==> config.mk <==
export PLATFORM = ihp-sg13g2
export DESIGN_NAME = imem_loader
export DESIGN_NICKNAME = d
export VERILOG_FILES = /design/src/rtl/imem_loader_pkg.sv /design/src/rtl/imem_loader.sv
export SDC_FILE = /design/constraint.sdc
export NUM_CORES = 1
export LEC_CHECK = 0
export BUFFER_PORTS_ARGS = -buffer_cell sg13g2_buf_2
export CORE_UTILIZATION = 45
export CTS_CLUSTER_DIAMETER = 120
export DETAILED_ROUTE_END_ITERATION = 8
export PLACE_DENSITY = 0.62
export SLEW_MARGIN = 20
export SYNTH_ARGS = -nofsm -noshare
export SYNTH_HDL_FRONTEND = slang
export SYNTH_SLANG_ARGS = --single-unit
export TNS_END_PERCENT = 20
==> constraint.sdc <==
create_clock -name clk -period 4.5 [get_ports clk]
set_input_delay 0.675 -clock clk [delete_from_list [all_inputs] [get_ports clk]]
set_output_delay 0.675 -clock clk [all_outputs]
set_load 0.05 [all_outputs]
==> src/rtl/imem_loader_pkg.sv <==
// Shared definitions for the instruction-store loader: FSM encoding and byte-lane count.
package imem_loader_pkg;

  localparam int BYTE_LANES = 4;
  localparam int LANE_W     = $clog2(BYTE_LANES);

  typedef enum logic [2:0] {
    S_IDLE   = 3'd0,
    S_ACCEPT = 3'd1,
    S_WRITE  = 3'd2,
    S_DONE   = 3'd3,
    S_ERROR  = 3'd4
  } state_e;

endpackage

==> src/rtl/imem_loader.sv <==
// Streams 32-bit instruction words into a byte-wide instruction store, little-endian,
// holding the CPU until the final word lands. Overflow past MEM_BYTES aborts to ERROR.
// Handshake: a word transfers on a rising edge where in_valid && in_ready; in_ready is
// high only in ACCEPT, and in_word/in_last must be stable while in_valid is high.
module imem_loader
  import imem_loader_pkg::*;
#(
  parameter int MEM_BYTES = 160,
  parameter int CNT_W     = 8
) (
  input  logic             clk,
  input  logic             reset,
  input  logic             start,
  input  logic             in_valid,
  input  logic [31:0]      in_word,
  input  logic             in_last,
  output logic             in_ready,
  output logic             mem_we,
  output logic [63:0]      mem_addr,
  output logic [7:0]       mem_wdata,
  output logic             cpu_hold,
  output logic             done,
  output logic             error,
  output logic [CNT_W-1:0] words_loaded,
  output logic [2:0]       dbg_state
);

  localparam logic [LANE_W-1:0] LANE_LAST = LANE_W'(BYTE_LANES - 1);

  state_e            state_q, state_d;
  logic [63:0]       ptr_q, ptr_d;
  logic [CNT_W-1:0]  words_q, words_d;
  logic [23:0]       shift_q, shift_d;
  logic              last_q, last_d;
  logic [LANE_W-1:0] lane_q, lane_d;
  logic              mem_we_q, mem_we_d;
  logic [63:0]       mem_addr_q, mem_addr_d;
  logic [7:0]        mem_wdata_q, mem_wdata_d;

  always_ff @(posedge clk) begin
    if (!reset) begin
      state_q     <= S_IDLE;
      ptr_q       <= '0;
      words_q     <= '0;
      shift_q     <= '0;
      last_q      <= 1'b0;
      lane_q      <= '0;
      mem_we_q    <= 1'b0;
      mem_addr_q  <= '0;
      mem_wdata_q <= '0;
    end else begin
      state_q     <= state_d;
      ptr_q       <= ptr_d;
      words_q     <= words_d;
      shift_q     <= shift_d;
      last_q      <= last_d;
      lane_q      <= lane_d;
      mem_we_q    <= mem_we_d;
      mem_addr_q  <= mem_addr_d;
      mem_wdata_q <= mem_wdata_d;
    end
  end

  always_comb begin
    state_d     = state_q;
    ptr_d       = ptr_q;
    words_d     = words_q;
    shift_d     = shift_q;
    last_d      = last_q;
    lane_d      = lane_q;
    mem_we_d    = 1'b0;
    mem_addr_d  = mem_addr_q;
    mem_wdata_d = mem_wdata_q;
    case (state_q)
      S_IDLE, S_DONE, S_ERROR: begin
        if (start) begin
          state_d = S_ACCEPT;
          ptr_d   = '0;
          words_d = '0;
        end
      end
      S_ACCEPT: begin
        if (in_valid) begin
          // A full store means the word has nowhere to go: drop it and abort.
          if (ptr_q == 64'(MEM_BYTES)) begin
            state_d = S_ERROR;
          end else begin
            state_d     = S_WRITE;
            last_d      = in_last;
            lane_d      = '0;
            mem_we_d    = 1'b1;
            mem_addr_d  = ptr_q;
            mem_wdata_d = in_word[7:0];
            shift_d     = in_word[31:8];
          end
        end
      end
      S_WRITE: begin
        // lane_q names the byte currently on the bus; the last lane retires the word.
        if (lane_q == LANE_LAST) begin
          ptr_d   = ptr_q + 64'(BYTE_LANES);
          words_d = words_q + CNT_W'(1);
          state_d = last_q ? S_DONE : S_ACCEPT;
        end else begin
          lane_d      = lane_q + LANE_W'(1);
          mem_we_d    = 1'b1;
          mem_addr_d  = mem_addr_q + 64'd1;
          mem_wdata_d = shift_q[7:0];
          shift_d     = {8'h00, shift_q[23:8]};
        end
      end
      default: state_d = S_IDLE;
    endcase
  end

  assign in_ready     = (state_q == S_ACCEPT);
  assign mem_we       = mem_we_q;
  assign mem_addr     = mem_addr_q;
  assign mem_wdata    = mem_wdata_q;
  assign cpu_hold     = (state_q != S_DONE);
  assign done         = (state_q == S_DONE);
  assign error        = (state_q == S_ERROR);
  assign words_loaded = words_q;
  assign dbg_state    = state_q;

endmodule

==> results of run 1 <==
where the power goes:
group | switching, µW | internal (µW) | total [µW]
clock | 528 | 1060 | 1590
sequential | 38.8 | 2180 | 2210
combinational | 318 | 136 | 454
stage by stage:
| stage | cells | util [%] | power (µW) |
|---|---|---|---|
| 4_1_cts | 1710 | 53.8 | 4280 |
| 3_5_place_dp | 1648 | 50.2 | 2680 |
| 2_1_floorplan | 1545 | - | 2540 |
| 6_report | 1710 | 53.8 | 4260 |
| 3_3_place_gp | 1648 | 50.2 | 2680 |
| 5_1_grt | 1710 | 53.8 | 4400 |
Yosys cell counts, drive strengths merged, types with 27 or more instances:
master and instances:
dfrbpq 173, buf 163, o21ai 116, nand2 113
nor2 111, nor3 97, a221oi 70, nand3 70
a21oi 63, nand4 57, and2 55, inv 53
a21o 37, nor4 35, xor2 27
layout make-up:
| type | instances | area [µm²] |
|---|---|---|
| fillers | 2536 | 20300 |
| multi-input cells | 983 | 9860 |
| flip-flops and latches | 173 | 8480 |
| repair buffers | 266 | 2160 |
| clock buffers | 49 | 1500 |
| tie cells | 173 | 1260 |
| inverters | 53 | 288 |
| clock inverters | 13 | 70.8 |
kinds of logic (layout without fill, tap and decap cells):
family,Yosys count,count (layout),share of synthesized area (%)
AO/OA/AOI/OAI,310,310,16.7
buffers and inverters,216,381,9.03
other,1,173,0.0360
XOR/XNOR,43,43,3.10
multiplexers,5,5,0.450
AND/OR/NAND/NOR,625,625,28.6
flip-flops,173,173,42.0
worst max-delay path, stage by stage (launching register included):
cell      delay [ns]
dfrbpq_1        0.22
nand3_1         0.29
nor4_1          0.72
buf_1           0.28
nand4_1         0.34
or4_1           0.29
a221oi_1        0.15
a21o_1          0.10
final timing paths:
kind / from / end / slack [ns] / cells after the start
worst max-delay path: mem_addr[0]$_SDFFE_PN0P_ / mem_addr[60]$_SDFFE_PN0P_ / 2.01 / 7
worst min-delay path: last_q$_SDFFE_PN0P_ / last_q$_SDFFE_PN0P_ / 0.30 / 2
worst max register to register: mem_addr[0]$_SDFFE_PN0P_ / mem_addr[60]$_SDFFE_PN0P_ / 2.01 / 7
worst min register to register: last_q$_SDFFE_PN0P_ / last_q$_SDFFE_PN0P_ / 0.30 / 2
registers in the layout (all words and copies together), names as in the netlist:
register      flops
dbg_state         3
lane_q            2
last_q            1
mem_addr         64
mem_wdata         8
mem_we            1
ptr_q            62
shift_q          24
words_loaded      8
layer usage:
layer / vias up / track usage (%) / part of all wire (%)
Metal5: - / 0 / 0.032
Metal1: 5534 / - / -
Metal3: 350 / 17.4 / 46
Metal4: 4 / 0.0786 / 4.0
Metal2: 5049 / 25.8 / 50
==> impl_results.md, run 1 <==
* Leak at about 1.4 µW
* Startpoint Class: register
* CTS Hold Bufs at 0
* Clock buffer depth at 3
* Synthesized area per cell at between 10 and 15 µm²
* Clk root buf: buf_8
* Crit path max fanout at 8
* Design Area, Final at about 24000 µm²
* Antenna violations before repair at 0
* # nets final at 1736
* Maximum VDD drop at 7.25 mV
* Total wire length at between 40000 and 50000 µm
* Final Slew Violations at 0
* Worst Setup End Kind: register
* Post-synth top area share at 42.0%
* Setup TNS at 0 ns
* Required time of the critical path at around 4.8 ns
* First-pass GRT wire length at 75700 µm
* RePlAce Congestion at 0.474
* Final period util at approximately 55%
* Unrepaired setup endpoints after global routing: false
* Initial Util at a little under half
* Min-Delay Path Class: reg2reg
* Most frequent cells in the layout: dfrbpq_1, tiehi, buf_1, buf_2, o21ai_1
* # port buffers at around 120
* Top FF cell, synth: dfrbpq_1
* Top cells by area, synth: dfrbpq_1, o21ai_1, a221oi_1
* Pre-Repair DR Iteration Count at 5
* Post-synth cell types at 35
* Final Setup Violations at 0
* Cell area after placement at ~22000 µm²
* Ant diodes at 0
* Vias at ~11000
* Final hold vios at 0
* Critical path arrival at around 2.8 ns
* Detail Route Antenna Nets at 0
* Power density over cell area at about 180 nW/µm²
* CTS tree: done
* Clock transition at path regs at ~0.03 ns
* HPWL after detailed placement at between 30000 and 40000 µm
* Vias per cell at 6.40
* Area Growth Syn to Fin at 17.1%
* Max-cap viol count at 0
* Synth Instances at ~1400
* Min cycle time layout at 2.49 ns
* H-tree depth at 5
* DRT iter0 DRCs at 715
* Flops & latches, synth at 173
* Yosys top cell by area: dfrbpq_1
* # Taps at 0
* Fin worst setup slack at around 2.0 ns
* Post-Syn Area at a little over 20000 µm²
* I/O Pins at 125
* Wl on Metal2 at 24500 µm
* Post-route DRC at 0
* Worst skew pair latency at roughly 0.38 ns
* Max-fanout violation count at 1
* Share of layout cells above drive strength 1 at 10.8%
* Die W at 247 µm
* Die area at 60900 µm²
* Number of setup buffers added after CTS at 0
* Critical path class: reg2reg
* Fmax at 402 MHz
* Dpl ws at 2.10 ns
* Metal4 wire length at approximately 2000 µm
* Proportion of synthesized chip area in sequential cells at about 42%
* GRT overflow at 0
* Total GRT Usage at a little over a tenth
* Status: finished, violations left
* Clk sink count at around 170
* Slew margin rel. at a little under 70%
* Metal3 routed WL at approximately 23000 µm
* Worst Tran Pin Value at 0.792 ns
* YS warnings at 1
* Post-CTS sizing at 0
* Core region area at about 44000 µm²
* Total CTS buffers at 49
* Fin Hold WS at 0.299 ns
* DIE HEIGHT at about 250 µm
* DR WL/cell at 28.8 µm
* Largest net degree at the start of global routing at 17
* Vias in the first global route at about 11000
* # rows at 55
* Failing checks: fanout limit
* Clock skew at 0.00944 ns
No activity file was read; power rests on OpenSTA's default activity.
==> inputs of run 2 (changes only) <==
Settings changed: ABC_AREA from default to 1, PLACE_DENSITY 0.62 to 0.66.
Clock period 4.5 ns to 2.27 ns, I/O delays scaled along.
==> run 2 against run 1 <==
The run ends with fanout limit, setup timing unresolved. Sequential cell count unchanged. Critical endpoint is now mem_addr[55]$_SDFFE_PN0P_. Largest power group unchanged. First-iteration DRC count decreased by 13%. Synthesized cell count shrank 7.6%. Clock skew fell by 0.0020 ns.
==> impl_results.md, run 2 <==
* Clock transition at path regs at 0.03 ns (about the same)
* Commonest cells in the netlist: a21oi_1, dfrbpq_1, inv_1
* Startpoint Class: register
* Min cycle time layout at 2.63 ns (+0.143 ns)
* Fillers at 2163 (-15%)
* Status: finished, violations left
* GRT overflow at 0 (unchanged)
* Crit path max fanout at 5 (-3)
* Metal3 routed WL at 19300 µm (-15%)
* Design Area, Final at 23400 µm² (-0.98%)
* Critical path arrival at 2.88 ns (+0.13 ns)
* Detail Route Antenna Nets at 0 (unchanged)
* Critical path class: reg2reg
* Final Setup Violations at 39 (+39)
* Die W at 234 µm (-5.2%)
* Unrepaired setup endpoints after global routing: true
* DIE HEIGHT at 234 µm (-5.2%)
* Maximum VDD drop at 11.4 mV (+57%)
* HPWL after detailed placement at 33200 µm (-13%)
* Die area at 54600 µm² (-10%)
* Worst skew pair latency at 0.37 ns (about the same)
* Wl on Metal2 at 21300 µm (-13%)
* Total power at 11900 µW (+180%)
* Initial Util at 45.6% (-0.30 points)
* Leak at 1.08 µW (-21%)
* I/O Pins at 125 (unchanged)
* Yosys top cell by area: dfrbpq_1
* Post-synth top area share at 47.7% (+5.6 points)
* Final hold vios at 0 (unchanged)
* Top FF cell, synth: dfrbpq_1
* H-tree depth at 5 (unchanged)
* Vias per cell at 5.51 (-14%)
* Metal4 wire length at 1090 µm (-45%)
* Power density over cell area at 510 nW/µm² (+180%)
* Proportion of synthesized chip area in sequential cells at 47.7% (+5.6 points)
* Post-Syn Area at 17800 µm² (-12%)
* # Taps at 0 (unchanged)
* Post-Route Utilization at 60.0% (+6.2 points)
* Slew margin rel. at 82.2% (+14 points)
* Synth Instances at 1269 (-7.6%)
* DR WL/cell at 23.1 µm (-20%)
* Final Slew Violations at 0 (unchanged)
* Required time of the critical path at 2.52 ns (-2.24 ns)
* Pre-Repair DR Iteration Count at 4 (-1)
* Max-fanout violation count at 1 (unchanged)
* Post-route DRC at 0 (unchanged)
* Min-Delay Path Class: in2reg
* Max-cap viol count at 0 (unchanged)
* Largest net degree at the start of global routing at 17 (unchanged)
* Failing checks: fanout limit, setup timing
* Total CTS buffers at 49 (unchanged)
* Fin worst setup slack at -0.362 ns (-2.37 ns)
* Fmax at 380 MHz (-5.5%)
* Area Growth Syn to Fin at 31.5%
* # port buffers at 124 (unchanged)
* Most frequent cells in the layout: buf_1, a21oi_1, tiehi, dfrbpq_1, inv_1
* Vias in the first global route at 10200 (-5.2%)
* Top cells by area, synth: dfrbpq_1, a21oi_1, nand2_1
* Clk sink count at 173 (unchanged)
* Clock buffer depth at 3 (unchanged)
* Storage element area at 8490 µm² (+0.13%)
* Total GRT Usage at 10.2% (-0.42 points)
* Setup TNS at -8.33 ns (-8.33 ns)
* Worst Tran Pin Value at 0.446 ns (-0.347 ns)
* Multi-input logic area at 8180 µm² (-17%)
* Count leader, synth: a21oi_1
* Post-synth cell types at 34 (-2.9%)
* Clk root buf: buf_8
* Ant diodes at 0 (unchanged)
* Dpl ws at -0.359 ns (-2.46 ns)
* CTS tree: done
* Share of layout cells above drive strength 1 at 15.6% (+4.8 points)
* RePlAce Congestion at 0.483 (+1.9%)
* # nets final at 1834 (+5.6%)
* Synthesized area per cell at 14.0 µm² (-4.6%)
* DRT iter0 DRCs at 622 (-13%)
* Max reg flops at 64 (unchanged)
* Cell area after placement at 21300 µm² (-3.4%)
* Clock skew at 0.00741 ns (-0.00203 ns)
* First-pass GRT wire length at 66100 µm (-13%)
* Final period util at 116% (+61 points)
* Worst Setup End Kind: register
* Core region area at 39000 µm² (-11%)
* Vias at 9965 (-8.9%)
* Antenna violations before repair at 0 (unchanged)
* YS warnings at 1 (unchanged)
* Total wire length at 41800 µm (-15%)
* Commonest non-fill, non-tap cell in the layout: buf_1
* # rows at 52 (-5.5%)
* Flops & latches, synth at 173 (unchanged)
run 2: cell types whose count changed after synthesis, sizes merged, moves of 34 or more:
cell / change
a21o: -34
a21oi: +122
a221oi: -52
and2: -51
buf: -98
inv: +102
nand2: +37
nor2b: +38
run 2: timing repair:
action                                  in CTS  in global routing
endpoints found under the setup margin      36                 88
gates resized for setup                     14                 27
hold buffers                                 0                  0
pin swaps                                    7                 13
setup buffers                               45                 16
run 2: layout make-up:
cell class,count,area share [%]
flip-flops and latches,173,36.3
clock inverters,13,0.303
inverters,155,3.70
tie cells,173,5.37
clock buffers,50,6.46
multi-input cells,875,35.0
repair buffers,370,12.9
run 2: final timing paths:
kind,endpoint,slack [ns],cells after the start,start
worst min-delay path,last_q$_SDFFE_PN0P_,0.16,3,in_last
worst min register to register,words_loaded[7]$_SDFFE_PN0P_,0.29,1,words_loaded[7]$_SDFFE_PN0P_
worst max register to register,mem_addr[55]$_SDFFE_PN0P_,-0.36,22,mem_addr[2]$_SDFFE_PN0P_
worst max-delay path,mem_addr[55]$_SDFFE_PN0P_,-0.36,22,mem_addr[2]$_SDFFE_PN0P_
run 2: routing by layer:
layer   share of wire [%]  global-route usage [%]
Metal4                2.6                   0.120
Metal3                 46                    17.0
Metal2                 51                    24.2
Metal5               0.13                       0
run 2: where the power goes:
part	switching (µW)	internal (µW)
combinational	2480	1010
clock	1020	2110
sequential	330	4970
total	3830	8090
run 2: worst max-delay path: stages, from the launching register on:
cell	delay, ns
dfrbpq_2	0.18
nand3_1	0.12
nor3_2	0.10
nand4_1	0.10
buf_2	0.10
nor3_2	0.08
nand4_1	0.10
buf_2	0.11
nor3_2	0.14
nand4_1	0.15
buf_2	0.13
nor3_2	0.06
buf_2	0.09
nand4_1	0.16
nor3_1	0.13
nand4_1	0.11
buf_2	0.11
nor3_2	0.16
buf_1	0.12
nand2b_1	0.07
nand3_1	0.07
nand2_1	0.05
a21oi_1	0.06
run 2: kinds of logic after synthesis:
family	after synthesis	share of synthesized area [%]
DFF	173	47.7
buffers and inverters	220	7.48
xor gates and xnor gates	26	2.12
AOI/OAI and AO/OA	332	17.8
other	1	0.0408
and+or+nand+nor	517	24.9
run 2: per-stage QoR:
stage,hold slack (ns),instances
after global routing,0.130,1809
final,0.155,1809
after floorplan,0.270,1441
after CTS,0.135,1812
after detailed placement,0.284,1704
after global placement,0.273,1704
==> inputs of run 3 (changes only) <==
Settings changed: CORE_ASPECT_RATIO from default to 1.1.
==> run 3 against run 2 <==
The flow still finishes with violations (fanout limit, setup timing). Critical path type unchanged. Fmax increased by 1.6%. Largest power group unchanged. Critical path depth decreased by 1. Wire length decreased by 1.8%. First-iteration DRC count decreased by 5.0%. Global-route usage decreased by 0.22 points. Sequential share of layout area about the same. Register-to-register slack improved by 0.04 ns. Largest cell class unchanged. Worst hold slack improved by 0.0031 ns. Design area about the same. Via count decreased by 0.30%.
==> impl_results.md, run 3 (synthesis gave the netlist of run 2 again) <==
* Status: finished, violations left
* Failing checks: fanout limit, setup timing
* Total CTS buffers at 49 (unchanged)
* H-tree depth at 5 (unchanged)
* Worst Tran Pin Value at 0.287 ns (-0.158 ns)
* Clock skew at 0.0134 ns (+0.00604 ns)
* Worst skew pair latency at 0.37 ns (about the same)
* Min cycle time layout at 2.59 ns (-0.0420 ns)
* Critical path arrival at 2.84 ns (-0.04 ns)
* Cell area after placement at 21500 µm² (+0.84%)
* RePlAce Congestion at 0.528 (+9.4%)
* # port buffers at 124 (unchanged)
* Startpoint Class: register
* Pre-Repair DR Iteration Count at 5 (+1)
* Dpl ws at -0.301 ns (+0.0587 ns)
* Clk root buf: buf_8
* Post-route DRC at 0 (unchanged)
* Vias per cell at 5.54 (+0.59%)
* GRT overflow at 0 (unchanged)
* Most frequent cells in the layout: buf_1, a21oi_1, tiehi, dfrbpq_1, inv_1
* CTS tree: done
* Cells along the critical path: nand3_1 -> nor3_2 -> nand4_1 -> nor3_2 -> nand4_1 -> nor3_2 -> inv_2 -> nor2b_2 -> nand4_1 -> buf_4 -> nor2_2 -> nand3_1 -> nor3_2 -> nand4_1 -> inv_2 -> nand3_1 -> nor2_2 -> nor2_1 -> o21ai_1 -> nand2_1 -> a21oi_2
* Clk sink count at 173 (unchanged)
* # Taps at 0 (unchanged)
* # rows at 54 (+3.8%)
* Launch point of the worst path: mem_addr[0]$_SDFFE_PN0P_
* Final hold vios at 0 (unchanged)
* Crit path to: mem_addr[47]$_SDFFE_PN0P_
* First-pass GRT wire length at 64300 µm (-2.7%)
* Max-fanout violation count at 1 (unchanged)
* Crit path max fanout at 3 (-2)
* Design Area, Final at 23400 µm² (about the same)
* Area Growth Syn to Fin at 31.6% (about the same)
* Final Slew Violations at 0 (unchanged)
* Antenna violations before repair at 0 (unchanged)
* Die area at 54700 µm² (about the same)
* DR WL/cell at 22.9 µm (-0.97%)
* Worst Setup End Kind: register
* Commonest non-fill, non-tap cell in the layout: buf_1
* Worst r2r src: mem_addr[0]$_SDFFE_PN0P_
* Fin worst setup slack at -0.320 ns (+0.0420 ns)
* Critical path class: reg2reg
* R2R Setup Slk at -0.32 ns (+0.04 ns)
* Fmax at 386 MHz (+1.6%)
* # nets final at 1818 (-0.87%)
* Initial Util at 46.1% (+0.43 points)
* Share of layout cells above drive strength 1 at 16.4% (+0.81 points)
* Vias at 9935 (-0.30%)
* Final Setup Violations at 31 (-21%)
* Power density over cell area at 514 nW/µm² (+0.85%)
* Clock buffer depth at 3 (unchanged)
* Total GRT Usage at 9.95% (-0.22 points)
* Max reg flops at 64 (unchanged)
* Core region area at 38600 µm² (-0.93%)
* Largest net degree at the start of global routing at 17 (unchanged)
* Min-Delay Path Class: in2reg
* CP max stage cell: dfrbpq_2
* Leak at 1.05 µW (-2.4%)
* Slew margin rel. at 88.5% (+6.3 points)
* Slowest stage delay, CP at 0.18 ns (about the same)
* Unrepaired setup endpoints after global routing: true
* Clock transition at path regs at 0.03 ns (about the same)
* Maximum VDD drop at 8.26 mV (-27%)
* Worst Reg-to-Reg Cells at 21 (-4.5%)
* Required time of the critical path at 2.52 ns (about the same)
* HPWL after detailed placement at 32200 µm (-2.9%)
* Ant diodes at 0 (unchanged)
* I/O Pins at 125 (unchanged)
* DRT iter0 DRCs at 591 (-5.0%)
* DIE HEIGHT at 243 µm (+4.1%)
* Detail Route Antenna Nets at 0 (unchanged)
* Total wire length at 41000 µm (-1.8%)
* Vias in the first global route at 9862 (-3.6%)
* Final period util at 114% (-1.9 points)
* Fin Hold WS at 0.158 ns (+0.00311 ns)
* RR Endpoint: mem_addr[47]$_SDFFE_PN0P_
* Max-cap viol count at 0 (unchanged)
* Die W at 225 µm (-4.0%)
==> run 3: changes by cell type in the layout (fill, tap and decap cells not counted), moves of 2 or more <==
cell	change
buf_1	-29
buf_4	+7
buf_8	+6
a21oi_1	+4
a21oi_2	-4
inv_1	-2
inv_2	+2
==> run 3: final cells by class <==
cell class / count / area, µm²
clock buffer: 50 / 1510
clock inverter: 13 / 70.8
timing repair buffer: 354 / 3040
inverter: 155 / 869
tie: 173 / 1260
sequential: 173 / 8490
fill: 2173 / 15200
multi-input combinational: 875 / 8170
==> run 3: critical path, delay by kind of cell (launching register included) <==
kind,cells,cell delay [ns]
simple gates,16,1.89
compound gates,2,0.15
buf+inv,3,0.24
flops,1,0.18
==> run 3: report_power, final <==
group	switching (µW)	internal, µW
sequential	329	4970
clock	1030	2110
combinational	2450	1150
==> run 3: worst min path at each step <==
stage	from	end	slack (ns)	cells after the start
after floorplan	lane_q[1]$_SDFFE_PN0P_	lane_q[1]$_SDFFE_PN0P_	0.27	2
after global placement	words_loaded[7]$_SDFFE_PN0P_	words_loaded[7]$_SDFFE_PN0P_	0.27	1
after detailed placement	lane_q[1]$_SDFFE_PN0P_	lane_q[1]$_SDFFE_PN0P_	0.28	2
after CTS	in_last	last_q$_SDFFE_PN0P_	0.13	3
after global routing	in_word[31]	shift_q[23]$_SDFFE_PN0P_	0.12	3
final	in_last	last_q$_SDFFE_PN0P_	0.16	3
==> run 3: routing by layer <==
layer | share of wire [%] | wire [µm] | global-route usage, % | vias up
Metal4 | 2.8 | 1130 | 0 | 6
Metal1 | - | - | - | 5296
Metal2 | 52 | 21400 | 24.6 | 4429
Metal3 | 45 | 18500 | 16.2 | 204
Metal5 | 0.073 | 30 | 0 | -
==> run 3: through the flow <==
stage               setup TNS (ns)  std cells  utilization, %  total power, µW
global route                -17.27       1793            60.6            12600
floorplan                    -7.14       1441               -             7500
CTS                          -5.89       1791            60.3            12100
detailed placement           -6.40       1709            55.6             8910
finish                       -5.81       1793            60.6            12000
global placement             -4.48       1709            55.6             8880
==> run 3: what timing repair did <==
action                                  4_1_cts  5_1_grt
pin swaps                                     7       16
hold buffers                                  0        0
endpoints found under the setup margin       38       62
gates resized for setup                      11       30
setup buffers                                19        9
